===== src/rtl/bcd_sevenseg_scanner.sv =====
// bcd_sevenseg_scanner: buffers a 4-digit BCD word and scans it onto a common-anode 7-seg display, tear-free.
// Latency: an/seg registered (1 clk); an accepted word reaches the display 2..4*SCAN_DIV+1 clks later.
// Backpressure: bcd_ready low while a word waits for the next frame boundary; optional LEADING_ZERO_BLANK_EN.
module bcd_sevenseg_scanner #(
    parameter int SCAN_DIV = 1000
) (
    input  logic        clk,
    input  logic        rst_n,
    input  logic [15:0] bcd_in,
    input  logic        bcd_valid,
    output logic        bcd_ready,
    output logic [3:0]  an,
    output logic [6:0]  seg
);
    localparam int PW = (SCAN_DIV > 2) ? $clog2(SCAN_DIV) : 1;
    localparam logic [PW-1:0] PRESC_MAX = PW'(SCAN_DIV - 1);

    logic [PW-1:0] presc;
    logic [1:0]    idx;
    logic [15:0]   pending;
    logic          pending_full;
    logic [15:0]   display;

    logic          tick;
    logic          frame_end;
    logic [3:0]    nib;
    logic [6:0]    seg_nxt;
    logic [3:0]    an_nxt;

    assign tick      = (presc == PRESC_MAX);
    assign frame_end = tick && (idx == 2'd3);
    assign bcd_ready = !pending_full;

    always_comb begin
        nib = display[3:0];
        case (idx)
            2'd0: nib = display[3:0];
            2'd1: nib = display[7:4];
            2'd2: nib = display[11:8];
            2'd3: nib = display[15:12];
            default: nib = display[3:0];
        endcase
        seg_nxt = 7'b0111111;
        case (nib)
            4'd0: seg_nxt = 7'b1000000;
            4'd1: seg_nxt = 7'b1111001;
            4'd2: seg_nxt = 7'b0100100;
            4'd3: seg_nxt = 7'b0110000;
            4'd4: seg_nxt = 7'b0011001;
            4'd5: seg_nxt = 7'b0010010;
            4'd6: seg_nxt = 7'b0000010;
            4'd7: seg_nxt = 7'b1111000;
            4'd8: seg_nxt = 7'b0000000;
            4'd9: seg_nxt = 7'b0010000;
            default: seg_nxt = 7'b0111111;
        endcase
`ifdef LEADING_ZERO_BLANK_EN
        // A digit is dark only if it and every more significant digit are zero; units always shows.
        case (idx)
            2'd1: if (display[15:4] == 12'd0) seg_nxt = 7'b1111111;
            2'd2: if (display[15:8] == 8'd0) seg_nxt = 7'b1111111;
            2'd3: if (display[15:12] == 4'd0) seg_nxt = 7'b1111111;
            default: ;
        endcase
`endif
        an_nxt = ~(4'b0001 << idx);
    end

    always_ff @(posedge clk or negedge rst_n) begin
        if (!rst_n) begin
            presc        <= '0;
            idx          <= 2'd0;
            pending      <= 16'h0000;
            pending_full <= 1'b0;
            display      <= 16'h0000;
            an           <= 4'b1111;
            seg          <= 7'b1111111;
        end else begin
            presc <= tick ? '0 : presc + PW'(1);
            if (tick) begin
                idx <= idx + 2'd1;
            end
            // Commit and accept are exclusive: commit needs a full buffer, accept an empty one.
            if (frame_end && pending_full) begin
                display      <= pending;
                pending_full <= 1'b0;
            end else if (bcd_valid && !pending_full) begin
                pending      <= bcd_in;
                pending_full <= 1'b1;
            end
            an  <= an_nxt;
            seg <= seg_nxt;
        end
    end
endmodule


===== config.mk =====
export PLATFORM = asap7
export DESIGN_NAME = bcd_sevenseg_scanner
export DESIGN_NICKNAME = d
export VERILOG_FILES = /design/src/rtl/bcd_sevenseg_scanner.sv
export SDC_FILE = /design/constraint.sdc
export NUM_CORES = 1
export LEC_CHECK = 0
export BUFFER_PORTS_ARGS = -buffer_cell BUFx4_ASAP7_75t_R
export CORE_UTILIZATION = 55
export CORNER = BC
export DETAILED_ROUTE_END_ITERATION = 6
export PLACE_DENSITY_LB_ADDON = 0.25
export SKIP_LAST_GASP = 1
export SYNTH_ARGS = -nofsm -noshare
export SYNTH_HDL_FRONTEND = slang
export SYNTH_SLANG_ARGS = --single-unit

===== constraint.sdc =====
# times in ps, capacitances in fF
create_clock -name clk -period 275 [get_ports clk]
set_input_delay 27.5 -clock clk [delete_from_list [all_inputs] [get_ports clk]]
set_output_delay 27.5 -clock clk [all_outputs]
set_load 1 [all_outputs]

==> results of run 1 <==
## metal layers
metal	track usage	routed length, um
M2	0.147	206
M3	0.119	251
M4	0.0264	39
M5	0.0159	11
M6	0	0
M7	0	0
## how the worst min path moves through the flow
stage	start	endpoint	cells past startpoint
after global placement	presc[8]$_DFF_PN0_	presc[8]$_DFF_PN0_	1
after detailed placement	presc[8]$_DFF_PN0_	presc[8]$_DFF_PN0_	1
after global routing	rst_n	display[6]$_DFFE_PN0P_	1
after CTS	bcd_valid	pending_full$_DFFE_PN0P_	2
after floorplan	rst_n	an[0]$_DFF_PN1_	0
final	rst_n	display[6]$_DFFE_PN0P_	1
## placed cells by master, fill, tap and decap left out, types with 2 or more instances in the layout
cell type                count
AO22x1_ASAP7_75t_R           2
OA21x2_ASAP7_75t_R          12
NAND2x1_ASAP7_75t_R         22
AND3x1_ASAP7_75t_R           5
XNOR2x2_ASAP7_75t_R          2
BUFx2_ASAP7_75t_R           23
AOI21x1_ASAP7_75t_R         11
AND2x4_ASAP7_75t_R           7
OAI21x1_ASAP7_75t_R          5
OR4x1_ASAP7_75t_R            4
BUFx4_ASAP7_75t_R           30
XOR2x2_ASAP7_75t_R           2
AND2x2_ASAP7_75t_R           6
TIEHIx1_ASAP7_75t_R         56
OR3x1_ASAP7_75t_R            6
OR2x2_ASAP7_75t_R            8
OA211x2_ASAP7_75t_R          7
INVx1_ASAP7_75t_R           23
AO21x1_ASAP7_75t_R          21
DFFASRHQNx1_ASAP7_75t_R     56
NOR2x1_ASAP7_75t_R          20
## power breakdown
group          total (mW)  internal, mW  switching, mW
sequential          0.229         0.219         0.0102
clock               0.138        0.0505         0.0880
combinational      0.0477        0.0249         0.0228
## critical path, cell delays in order (launching register included)
cell	delay, ps
DFFASRHQNx1_ASAP7_75t_R	59
OR4x1_ASAP7_75t_R	36
OR4x1_ASAP7_75t_R	52
NOR2x2_ASAP7_75t_R	44
OA21x2_ASAP7_75t_R	27
## through the flow
step	std cells	power, mW	hold WS [ps]
global route	395	0.429	0.787
floorplan	292	0.261	1.71
CTS	394	0.416	2.10
detailed placement	371	0.278	39.0
global placement	371	0.278	39.0
finish	395	0.415	0.615
## area by class of cell
class / count / area share
clock buffers: 8 / 0.0149
inverters: 24 / 0.0231
multi-input cells: 144 / 0.315
flip-flops and latches: 56 / 0.462
well taps: 60 / 0.0380
tie cells: 56 / 0.0533
repair buffers: 47 / 0.0938
## cells by family after synthesis
group                  count (synthesis)  synth area share
other                                  1           0.00114
buffers and inverters                 36            0.0684
flip-flops                            56             0.553
XOR/XNOR                               4            0.0167
AO/OA/AOI/OAI                         59             0.160
AND/OR/NAND/NOR                       81             0.201
## flip-flops by register name (all words and copies together), names as in the netlist
name / count
pending: 16
presc: 10
seg: 7
pending_full: 1
display: 16
idx: 2
an: 4
## what timing repair did
action,in CTS,in global routing
endpoints found under the hold margin,15,1
hold buffers,15,1
resized for setup,0,0
==> load_flow_metrics.sql, run 1 <==
INSERT INTO impl_metrics (metric_group, metric, value, unit) VALUES
('outcome', 'run_status', 'complete, no violations', ''),
('clocking', 'clk_latency', '42', 'ps'),
('clocking', 'cts_tree', 'built', ''),
('drt', 'avgViaCountPerCell', '5.64', ''),
('place', 'detailedPlace.worstSlack', '45.7', 'ps'),
('clocking', 'post-cts-setup-buffer-count', '0', ''),
('synth', 'netlist_top_cells_count', '56 x DFFASRHQNx1_ASAP7_75t_R, 23 x INVx1_ASAP7_75t_R, 22 x NAND2x1_ASAP7_75t_R', ''),
('finish', 'antennaDiodeCount', '0', ''),
('synth', 'yosysMostFrequentCell', 'DFFASRHQNx1_ASAP7_75t_R', ''),
('drt', 'drtAntennaViolNets', '0', ''),
('place', 'hpwl', '361', 'um'),
('die', 'fp.coreArea', '67.4', 'sq um'),
('finish', 'fraction_of_layout_cells_with_a_size_suffix_above_1', '0.301', ''),
('place', 'postPlaceCellArea', '44.1', 'sq um'),
('synth', 'postSynth.asyncResetShare', '1.00', ''),
('setup_path', 'ff2ff_setup_slack', '38', 'ps'),
('finish', 'finish.net_count', '353', ''),
('die', 'rows', '30', ''),
('place', 'place_congestion', '0.532', ''),
('finish', 'final_cell_area', '46.0', 'sq um'),
('die', 'die_h', '10.4', 'um'),
('setup_path', 'crit_required', '304', 'ps'),
('finish', 'multi_input_comb_area', '14.5', 'sq um'),
('synth', 'synth_cells', '237', ''),
('global_route', 'grt_pass1_wl', '900', 'um'),
('min_path', 'holdCritPathClass', 'in -> async', ''),
('global_route', 'grt_start_max_net_pins', '57', ''),
('synth', 'synth.distinct_cells', '29', ''),
('drt', 'detailedRoute.firstIterationViolations', '30', ''),
('clocking', 'max_root_sink_buffers', '2', ''),
('sta', 'fmaxAchievable', '4220', 'MHz'),
('setup_path', 'rr_endpoint', 'display[15]$_DFFE_PN0P_', ''),
('global_route', 'global_route.overflow_total', '0', ''),
('drt', 'vias', '2229', ''),
('pwr', 'p_per_area', '9030', 'mW/mm^2'),
('setup_path', 'critical_path_sink_type', 'register', ''),
('die', 'die_w', '10.4', 'um'),
('finish', 'num-fill-cells', '353', ''),
('synth', 'synth_seq_cells', '56', ''),
('place', 'port_buffers', '30', ''),
('setup_path', 'timing.critical_path.arrival', '266', 'ps'),
('setup_path', 'worst-setup-path-type', 'reg -> reg', ''),
('sta', 'min_period_over_period', '0.862', ''),
('synth', 'yosys.area.top_type_share', '0.553', ''),
('sta', 'timing.final.hold_violations', '0', ''),
('synth', 'synth.avg_cell_area', '0.162', 'sq um'),
('run', 'cap_violations', '0', ''),
('drt', 'dr.pass1.iters', '4', ''),
('synth', 'synth.yosys.seq_area_share', '0.553', ''),
('setup_path', 'critical_path_start', 'presc[0]$_DFF_PN0_', ''),
('finish', 'area.growth.synth_to_final', '19.8', '%'),
('setup_path', 'worst-path-max-fanout', '22', ''),
('sta', 'setup_violation_total_in_the_final_timing_report', '0', ''),
('clocking', 'cts_made_buffers', '5', ''),
('pwr', 'cellLeakagePower', '23.3', 'nW'),
('finish', 'post-route-util', '0.683', ''),
('setup_path', 'regToRegStartpoint', 'presc[0]$_DFF_PN0_', ''),
('pwr', 'ir_worst_vdd', '2820', 'uV'),
('sta', 'timing.final.ws_setup', '38.0', 'ps'),
('drt', 'wl', '509', 'um'),
('global_route', 'grt_pass1_vias', '2051', ''),
('sta', 'worstMarginPinSlew', '106', 'ps'),
('sta', 'maxSlewViolCount', '0', ''),
('synth', 'post-synth-top-area-cell', 'DFFASRHQNx1_ASAP7_75t_R', ''),
('clocking', 'clkSlewWorstSetupHoldPaths', '33', 'ps'),
('global_route', 'track_usage', '0.0625', ''),
('sta', 'final.setup.tns', '0', 'ps'),
('synth', 'ys_warn_count', '1', ''),
('setup_path', 'capture_point_of_the_critical_path', 'display[15]$_DFFE_PN0P_', ''),
('die', 'floorplan.io_pins', '31', ''),
('setup_path', 'reg2regPathDepth', '4', '');
Note: power is estimated with default switching activity, not from simulation.
==> run 2: changes to the inputs <==
--- a/config.mk
+++ b/config.mk
@@ -5,9 +5,11 @@
 export SDC_FILE = /design/constraint.sdc
 export NUM_CORES = 1
 export LEC_CHECK = 0
+export ABC_CLOCK_PERIOD_IN_PS = 220
 export BUFFER_PORTS_ARGS = -buffer_cell BUFx4_ASAP7_75t_R
 export CORE_UTILIZATION = 55
 export CORNER = BC
+export CTS_BUF_LIST = BUFx2_ASAP7_75t_R
 export DETAILED_ROUTE_END_ITERATION = 6
 export PLACE_DENSITY_LB_ADDON = 0.25
 export SKIP_LAST_GASP = 1
==> constraint.sdc (replaced) <==
# times in ps, capacitances in fF
create_clock -name clk -period 220 [get_ports clk]
set_input_delay 22 -clock clk [delete_from_list [all_inputs] [get_ports clk]]
set_output_delay 22 -clock clk [all_outputs]
set_load 1 [all_outputs]
==> run 2 against run 1 <==
Compared with the run above: design area up 1.5%; routed wire length up 2.4%; critical path type unchanged; via count grew 1.4%; global-route usage grew 0.20 points; total power rose by 24%; non-clock buffer count up 8.
==> load_flow_metrics.sql, run 2 (synthesis gave the netlist of run 1 again) <==
INSERT INTO impl_metrics (metric_group, metric, value, unit) VALUES
('die', 'floorplan.die_area', '107', 'sq um'),
('global_route', 'global_route.overflow_total', '0', ''),
('setup_path', 'critical_path_sink_type', 'register', ''),
('drt', 'm4_length', '43', 'um'),
('global_route', 'grt_pass1_wl', '931', 'um'),
('drt', 'avgViaCountPerCell', '5.61', ''),
('sta', 'timing.hold.ws', '2.99', 'ps'),
('sta', 'fmaxAchievable', '5020', 'MHz'),
('drt', 'detailedRoute.firstIterationViolations', '48', ''),
('drt', 'm3WireLength', '261', 'um'),
('die', 'die_h', '10.4', 'um'),
('setup_path', 'rr_endpoint', 'display[6]$_DFFE_PN0P_', ''),
('finish', 'post-route-util', '0.693', ''),
('die', 'fp.coreArea', '67.4', 'sq um'),
('min_path', 'whs_endpoint', 'pending[0]$_DFFE_PN0P_', ''),
('sta', 'min_period_over_period', '0.905', ''),
('clocking', 'root_buffer', 'BUFx2_ASAP7_75t_R', ''),
('sta', 'final.setup.tns', '0', 'ps'),
('place', 'hpwl', '380', 'um'),
('drt', 'vias', '2260', ''),
('place', 'place_congestion', '0.524', ''),
('outcome', 'run_status', 'complete, no violations', ''),
('drt', 'dr.pass1.iters', '3', ''),
('finish', 'antennaDiodeCount', '0', ''),
('setup_path', 'worst-setup-path-type', 'reg -> reg', ''),
('clocking', 'ctsHtreeMaxLevel', '2', ''),
('die', 'floorplan.io_pins', '31', ''),
('die', 'die_w', '10.4', 'um'),
('sta', 'setup_violation_total_in_the_final_timing_report', '0', ''),
('clocking', 'post-cts-setup-buffer-count', '0', ''),
('sta', 'timing.max_slew.rel_slack', '0.655', ''),
('pwr', 'cellLeakagePower', '24.2', 'nW'),
('setup_path', 'crit_required', '250', 'ps'),
('setup_path', 'critical_path_start', 'presc[1]$_DFF_PN0_', ''),
('clocking', 'clkSlewWorstSetupHoldPaths', '38', 'ps'),
('die', 'rows', '30', ''),
('setup_path', 'timing.critical_path.from_type', 'register', ''),
('global_route', 'grt_start_max_net_pins', '57', ''),
('setup_path', 'timing.critical_path.arrival', '230', 'ps'),
('clocking', 'cts_tree', 'built', ''),
('pwr', 'ir_worst_vdd', '3920', 'uV'),
('sta', 'rsz0062_at_grt', 'no', ''),
('finish', 'finish.net_count', '361', ''),
('setup_path', 'worst-path-max-fanout', '22', ''),
('pwr', 'p_per_area', '11000', 'mW/mm^2'),
('clocking', 'max_root_sink_buffers', '2', ''),
('finish', 'largest_registers', 'display (16), pending (16), presc (10)', ''),
('sta', 'worstMarginPinSlew', '110', 'ps'),
('finish', 'area.growth.synth_to_final', '21.6', '%'),
('run', 'cap_violations', '0', ''),
('clocking', 'post_cts_resize_count', '0', ''),
('drt', 'drtAntennaViolNets', '0', ''),
('place', 'port_buffers', '30', ''),
('setup_path', 'reg2regPathDepth', '5', ''),
('clocking', 'clkSinkCount', '56', ''),
('min_path', 'holdCritPathClass', 'in -> reg', ''),
('min_path', 'holdPathStages', '3', ''),
('global_route', 'grt_pass1_vias', '2116', ''),
('setup_path', 'ff2ff_setup_slack', '21', 'ps'),
('sta', 'timing.final.hold_violations', '0', ''),
('finish', 'fraction_of_layout_cells_with_a_size_suffix_above_1', '0.318', ''),
('clocking', 'cts_made_buffers', '5', ''),
('die', 'initial_core_util', '0.570', ''),
('drt', 'routedLengthm2', '203', 'um'),
('finish', 'mostFrequentLayoutCells', '56 x DFFASRHQNx1_ASAP7_75t_R, 56 x TIEHIx1_ASAP7_75t_R, 30 x BUFx4_ASAP7_75t_R', ''),
('sta', 'final.min_clock_period', '199', 'ps'),
('drt', 'per_cell_routed_wire_length', '1.29', 'um'),
('min_path', 'hold_path_startpoint', 'bcd_in[0]', ''),
('drt', 'drc', '0', ''),
('global_route', 'track_usage', '0.0645', ''),
('sta', 'maxSlewViolCount', '0', ''),
('setup_path', 'regToRegStartpoint', 'presc[1]$_DFF_PN0_', ''),
('clocking', 'clk_latency', '44', 'ps'),
('sta', 'final_setup_skew', '5.03', 'ps'),
('drt', 'wl', '521', 'um');
-- run 2: how the worst max path moves through the flow --
| stage | endpoint | cells past startpoint | slack (ps) |
|---|---|---|---|
| after floorplan | display[13]$_DFFE_PN0P_ | 6 | 29 |
| after CTS | seg[0]$_DFF_PN1_ | 6 | 24 |
| final | display[6]$_DFFE_PN0P_ | 5 | 21 |
| after global placement | display[6]$_DFFE_PN0P_ | 5 | 33 |
| after global routing | seg[0]$_DFF_PN1_ | 6 | 16 |
| after detailed placement | display[7]$_DFFE_PN0P_ | 5 | 30 |
-- run 2: power breakdown --
part,total (mW),internal (mW),leakage [nW],switching [mW]
Clock,0.166,0.0418,0.413,0.124
Combinational,0.0612,0.0323,17.7,0.0288
Sequential,0.287,0.274,6.13,0.0127
Total,0.514,0.348,24.2,0.166
-- run 2: layout make-up --
cell class                 instances  area, sq um
multi-input combinational        144         14.5
inverter                          24         1.06
clock buffer                       5        0.365
timing repair buffer              55         5.07
sequential                        56         21.2
fill                             348         20.7
clock inverter                     3        0.262
tie                               56         2.45
tap                               60         1.75
-- run 2: through the flow --
stage	instance area, sq um	cells	setup WS (ps)	power (mW)
global route	46.7	403	15.6	0.532
finish	46.7	403	20.8	0.514
CTS	46.5	401	23.8	0.515
global placement	44.6	375	33.1	0.347
floorplan	40.8	292	29.4	0.326
detailed placement	44.6	375	30.5	0.348
-- run 2: layer usage --
| layer | vias up | part of all wire | global-route usage |
|---|---|---|---|
| M5 | 0 | 0.025 | 0.0197 |
| M1 | 919 | - | - |
| M3 | 99 | 0.50 | 0.124 |
| M7 | - | 0 | 0 |
| M6 | 0 | 0 | 0 |
| M2 | 1229 | 0.39 | 0.151 |
| M4 | 13 | 0.083 | 0.0223 |
-- run 2: worst max-delay path, stage by stage, from the launching register on --
cell and delay (ps):
DFFASRHQNx1_ASAP7_75t_R 57, OR4x1_ASAP7_75t_R 34, OR4x1_ASAP7_75t_R 36, NOR2x2_ASAP7_75t_R 10
BUFx6f_ASAP7_75t_R 19, OA21x2_ASAP7_75t_R 21
-- run 2: what timing repair did --
| item | 4_1_cts | 5_1_grt |
|---|---|---|
| hold endpoints to repair | 62 | 2 |
| hold buffers | 18 | 2 |
| setup endpoints to repair | 0 | 0 |
==> run 3: changes to the inputs <==
--- a/config.mk
+++ b/config.mk
@@ -9,7 +9,6 @@
 export BUFFER_PORTS_ARGS = -buffer_cell BUFx4_ASAP7_75t_R
 export CORE_UTILIZATION = 55
 export CORNER = BC
-export CTS_BUF_LIST = BUFx2_ASAP7_75t_R
 export DETAILED_ROUTE_END_ITERATION = 6
 export PLACE_DENSITY_LB_ADDON = 0.25
 export SKIP_LAST_GASP = 1
==> run 3 against run 2 <==
Compared with the run above: sequential share of layout area decreased by 0.17 points; worst setup slack got worse by 0.13 ps; flip-flop and latch count unchanged; design area increased by 0.37%; global-route usage about the same; via count decreased by 0.18%; non-clock buffer count unchanged; critical path type unchanged; register-to-register slack about the same; die area unchanged; maximum frequency about the same; routed wire length unchanged.
==> load_flow_metrics.sql, run 3 (synthesis gave the netlist of run 1 again) <==
INSERT INTO impl_metrics (metric_group, metric, value, unit) VALUES
('pwr', 'switching_share', '0.305', ''),
('die', 'floorplan.io_pins', '31', ''),
('clocking', 'post-cts-setup-buffer-count', '0', ''),
('min_path', 'holdCritPathClass', 'in -> reg', ''),
('global_route', 'grt_start_max_net_pins', '57', ''),
('setup_path', 'timing.critical_path.arrival', '230', 'ps'),
('clocking', 'ctsHtreeMaxLevel', '2', ''),
('setup_path', 'critical_path_sink_type', 'register', ''),
('setup_path', 'cpMaxStageDelayCell', 'DFFASRHQNx1_ASAP7_75t_R', ''),
('sta', 'timing.final.ws_setup', '20.7', 'ps'),
('pwr', 'p_int', '0.377', 'mW'),
('clocking', 'max_root_sink_buffers', '2', ''),
('setup_path', 'regToRegStartpoint', 'presc[1]$_DFF_PN0_', ''),
('finish', 'antennaDiodeCount', '0', ''),
('setup_path', 'timing.critical_path.cells', 'OR4x1 > OR4x1 > NOR2x2 > BUFx6f > OA21x2', ''),
('drt', 'drtAntennaViolNets', '0', ''),
('die', 'die_h', '10.4', 'um'),
('sta', 'timing.final.hold_violations', '0', ''),
('drt', 'detailedRoute.firstIterationViolations', '48', ''),
('place', 'place_congestion', '0.524', ''),
('outcome', 'run_status', 'complete, no violations', ''),
('pwr', 'pwr-share-clk', '0.360', ''),
('setup_path', 'max_stage_delay', '57', 'ps'),
('drt', 'drc', '0', ''),
('sta', 'timing.max_slew.rel_slack', '0.655', ''),
('die', 'initial_core_util', '0.570', ''),
('pwr', 'net-switching-power', '0.166', 'mW'),
('sta', 'maxSlewViolCount', '0', ''),
('drt', 'avgViaCountPerCell', '5.60', ''),
('sta', 'final.setup.tns', '0', 'ps'),
('min_path', 'holdPathStages', '3', ''),
('setup_path', 'timing.critical_path.from_type', 'register', ''),
('die', 'fp.coreArea', '67.4', 'sq um'),
('setup_path', 'cp_common_cell', 'OR4x1_ASAP7_75t_R', ''),
('finish', 'area.growth.synth_to_final', '22.1', '%'),
('setup_path', 'crit_required', '250', 'ps'),
('sta', 'rsz0062_at_grt', 'no', ''),
('finish', 'num-fill-cells', '348', ''),
('sta', 'setup_violation_total_in_the_final_timing_report', '0', ''),
('setup_path', 'ff2ff_setup_slack', '21', 'ps'),
('clocking', 'post_cts_resize_count', '0', ''),
('min_path', 'hold_path_startpoint', 'bcd_in[0]', ''),
('die', 'rows', '30', ''),
('place', 'hpwl', '380', 'um'),
('clocking', 'root_buffer', 'BUFx2_ASAP7_75t_R', ''),
('drt', 'wl', '521', 'um'),
('clocking', 'cts_made_buffers', '5', ''),
('place', 'port_buffers', '30', ''),
('global_route', 'track_usage', '0.0643', ''),
('sta', 'final.min_clock_period', '199', 'ps'),
('pwr', 'p_per_area', '11600', 'mW/mm^2'),
('drt', 'vias', '2256', ''),
('finish', 'largest_registers', 'display (16), pending (16), presc (10)', ''),
('finish', 'fraction_of_layout_cells_with_a_size_suffix_above_1', '0.318', ''),
('pwr', 'share_seq_of_total_power', '0.528', ''),
('run', 'cap_violations', '0', ''),
('setup_path', 'worst-setup-path-type', 'reg -> reg', ''),
('setup_path', 'worst-path-max-fanout', '22', ''),
('sta', 'min_period_over_period', '0.906', ''),
('setup_path', 'reg2regPathDepth', '5', ''),
('setup_path', 'rr_endpoint', 'display[6]$_DFFE_PN0P_', ''),
('setup_path', 'critical_path_start', 'presc[1]$_DFF_PN0_', ''),
('die', 'floorplan.die_area', '107', 'sq um'),
('sta', 'fmaxAchievable', '5020', 'MHz'),
('finish', 'finish.net_count', '361', ''),
('pwr', 'ir_worst_vdd', '3930', 'uV'),
('global_route', 'grt_pass1_vias', '2110', ''),
('clocking', 'clkSinkCount', '56', ''),
('pwr', 'cellLeakagePower', '24.4', 'nW'),
('global_route', 'grt_pass1_wl', '925', 'um'),
('die', 'die_w', '10.4', 'um'),
('min_path', 'whs_endpoint', 'pending[0]$_DFFE_PN0P_', ''),
('sta', 'final_setup_skew', '5.12', 'ps'),
('pwr', 'share_comb_of_total_power', '0.113', ''),
('drt', 'per_cell_routed_wire_length', '1.29', 'um'),
('clocking', 'cts_tree', 'built', ''),
('clocking', 'clkSlewWorstSetupHoldPaths', '38', 'ps'),
('global_route', 'global_route.overflow_total', '0', ''),
('place', 'detailedPlace.worstSlack', '30.5', 'ps'),
('drt', 'dr.pass1.iters', '3', ''),
('sta', 'worstMarginPinSlew', '110', 'ps'),
('clocking', 'clk_latency', '44', 'ps'),
('finish', 'mostFrequentLayoutCells', '56 x DFFASRHQNx1_ASAP7_75t_R, 56 x TIEHIx1_ASAP7_75t_R, 30 x BUFx4_ASAP7_75t_R', '');
-- run 3: cell count changes in the layout (fill, tap and decap cells not counted), sizes merged --
cell  before  now
BUF       60   61
INV       27   26
-- run 3: worst max path at each step --
stage                              endpoint  slack [ps]  depth (start not counted)
finish               display[6]$_DFFE_PN0P_          21                          5
global route               seg[0]$_DFF_PN1_          16                          6
CTS                        seg[0]$_DFF_PN1_          24                          6
detailed placement   display[7]$_DFFE_PN0P_          30                          5
global placement     display[6]$_DFFE_PN0P_          33                          5
floorplan           display[13]$_DFFE_PN0P_          29                          6
-- run 3: per-layer routing --
layer | GRT usage | up-vias | routed length, um
M7 | 0 | - | 0
M6 | 0 | 0 | 0
M5 | 0.0186 | 0 | 12
M4 | 0.0234 | 12 | 45
M3 | 0.123 | 102 | 262
M2 | 0.151 | 1223 | 201
M1 | - | 919 | -
-- run 3: worst max-delay path: cells and delay by family, from the launching register on --
family / cells / cell delay [ps]
and+or+nand+nor: 3 / 80
buffers and inverters: 1 / 19
DFF: 1 / 57
AOI/OAI and AO/OA: 1 / 21
-- run 3: cell type report --
cell class / count / area [sq um] / area share
clock buffers: 6 / 0.598 / 0.0128
clock inverters: 2 / 0.204 / 0.00436
inverters: 24 / 1.06 / 0.0227
multi-input cells: 144 / 14.5 / 0.309
flip-flops and latches: 56 / 21.2 / 0.453
well taps: 60 / 1.75 / 0.0373
tie cells: 56 / 2.45 / 0.0523
repair buffers: 55 / 5.07 / 0.108
-- run 3: repair_timing --
item,4_1_cts,5_1_grt
hold buffers,17,3
setup endpoints to repair,0,0
endpoints found under the hold margin,61,3
-- run 3: power groups by stage --
stage | registers (mW) | clock network [mW] | logic (mW)
finish | 0.287 | 0.195 | 0.0611
detailed placement | 0.295 | 0 | 0.0530
floorplan | 0.293 | 0 | 0.0324
global placement | 0.295 | 0 | 0.0525
global route | 0.288 | 0.209 | 0.0651
CTS | 0.287 | 0.198 | 0.0596
-- run 3: metrics by stage --
step / instances / total power, mW / utilization / hold slack [ps] / instance area, sq um
3_5_place_dp: 375 / 0.348 / 0.662 / 39.7 / 44.6
5_1_grt: 403 / 0.562 / 0.696 / 0.0920 / 46.9
3_3_place_gp: 375 / 0.347 / 0.662 / 38.7 / 44.6
6_report: 403 / 0.543 / 0.696 / 2.84 / 46.9
4_1_cts: 400 / 0.544 / 0.692 / 0.00332 / 46.6
2_1_floorplan: 292 / 0.326 / - / -3.79 / 40.8
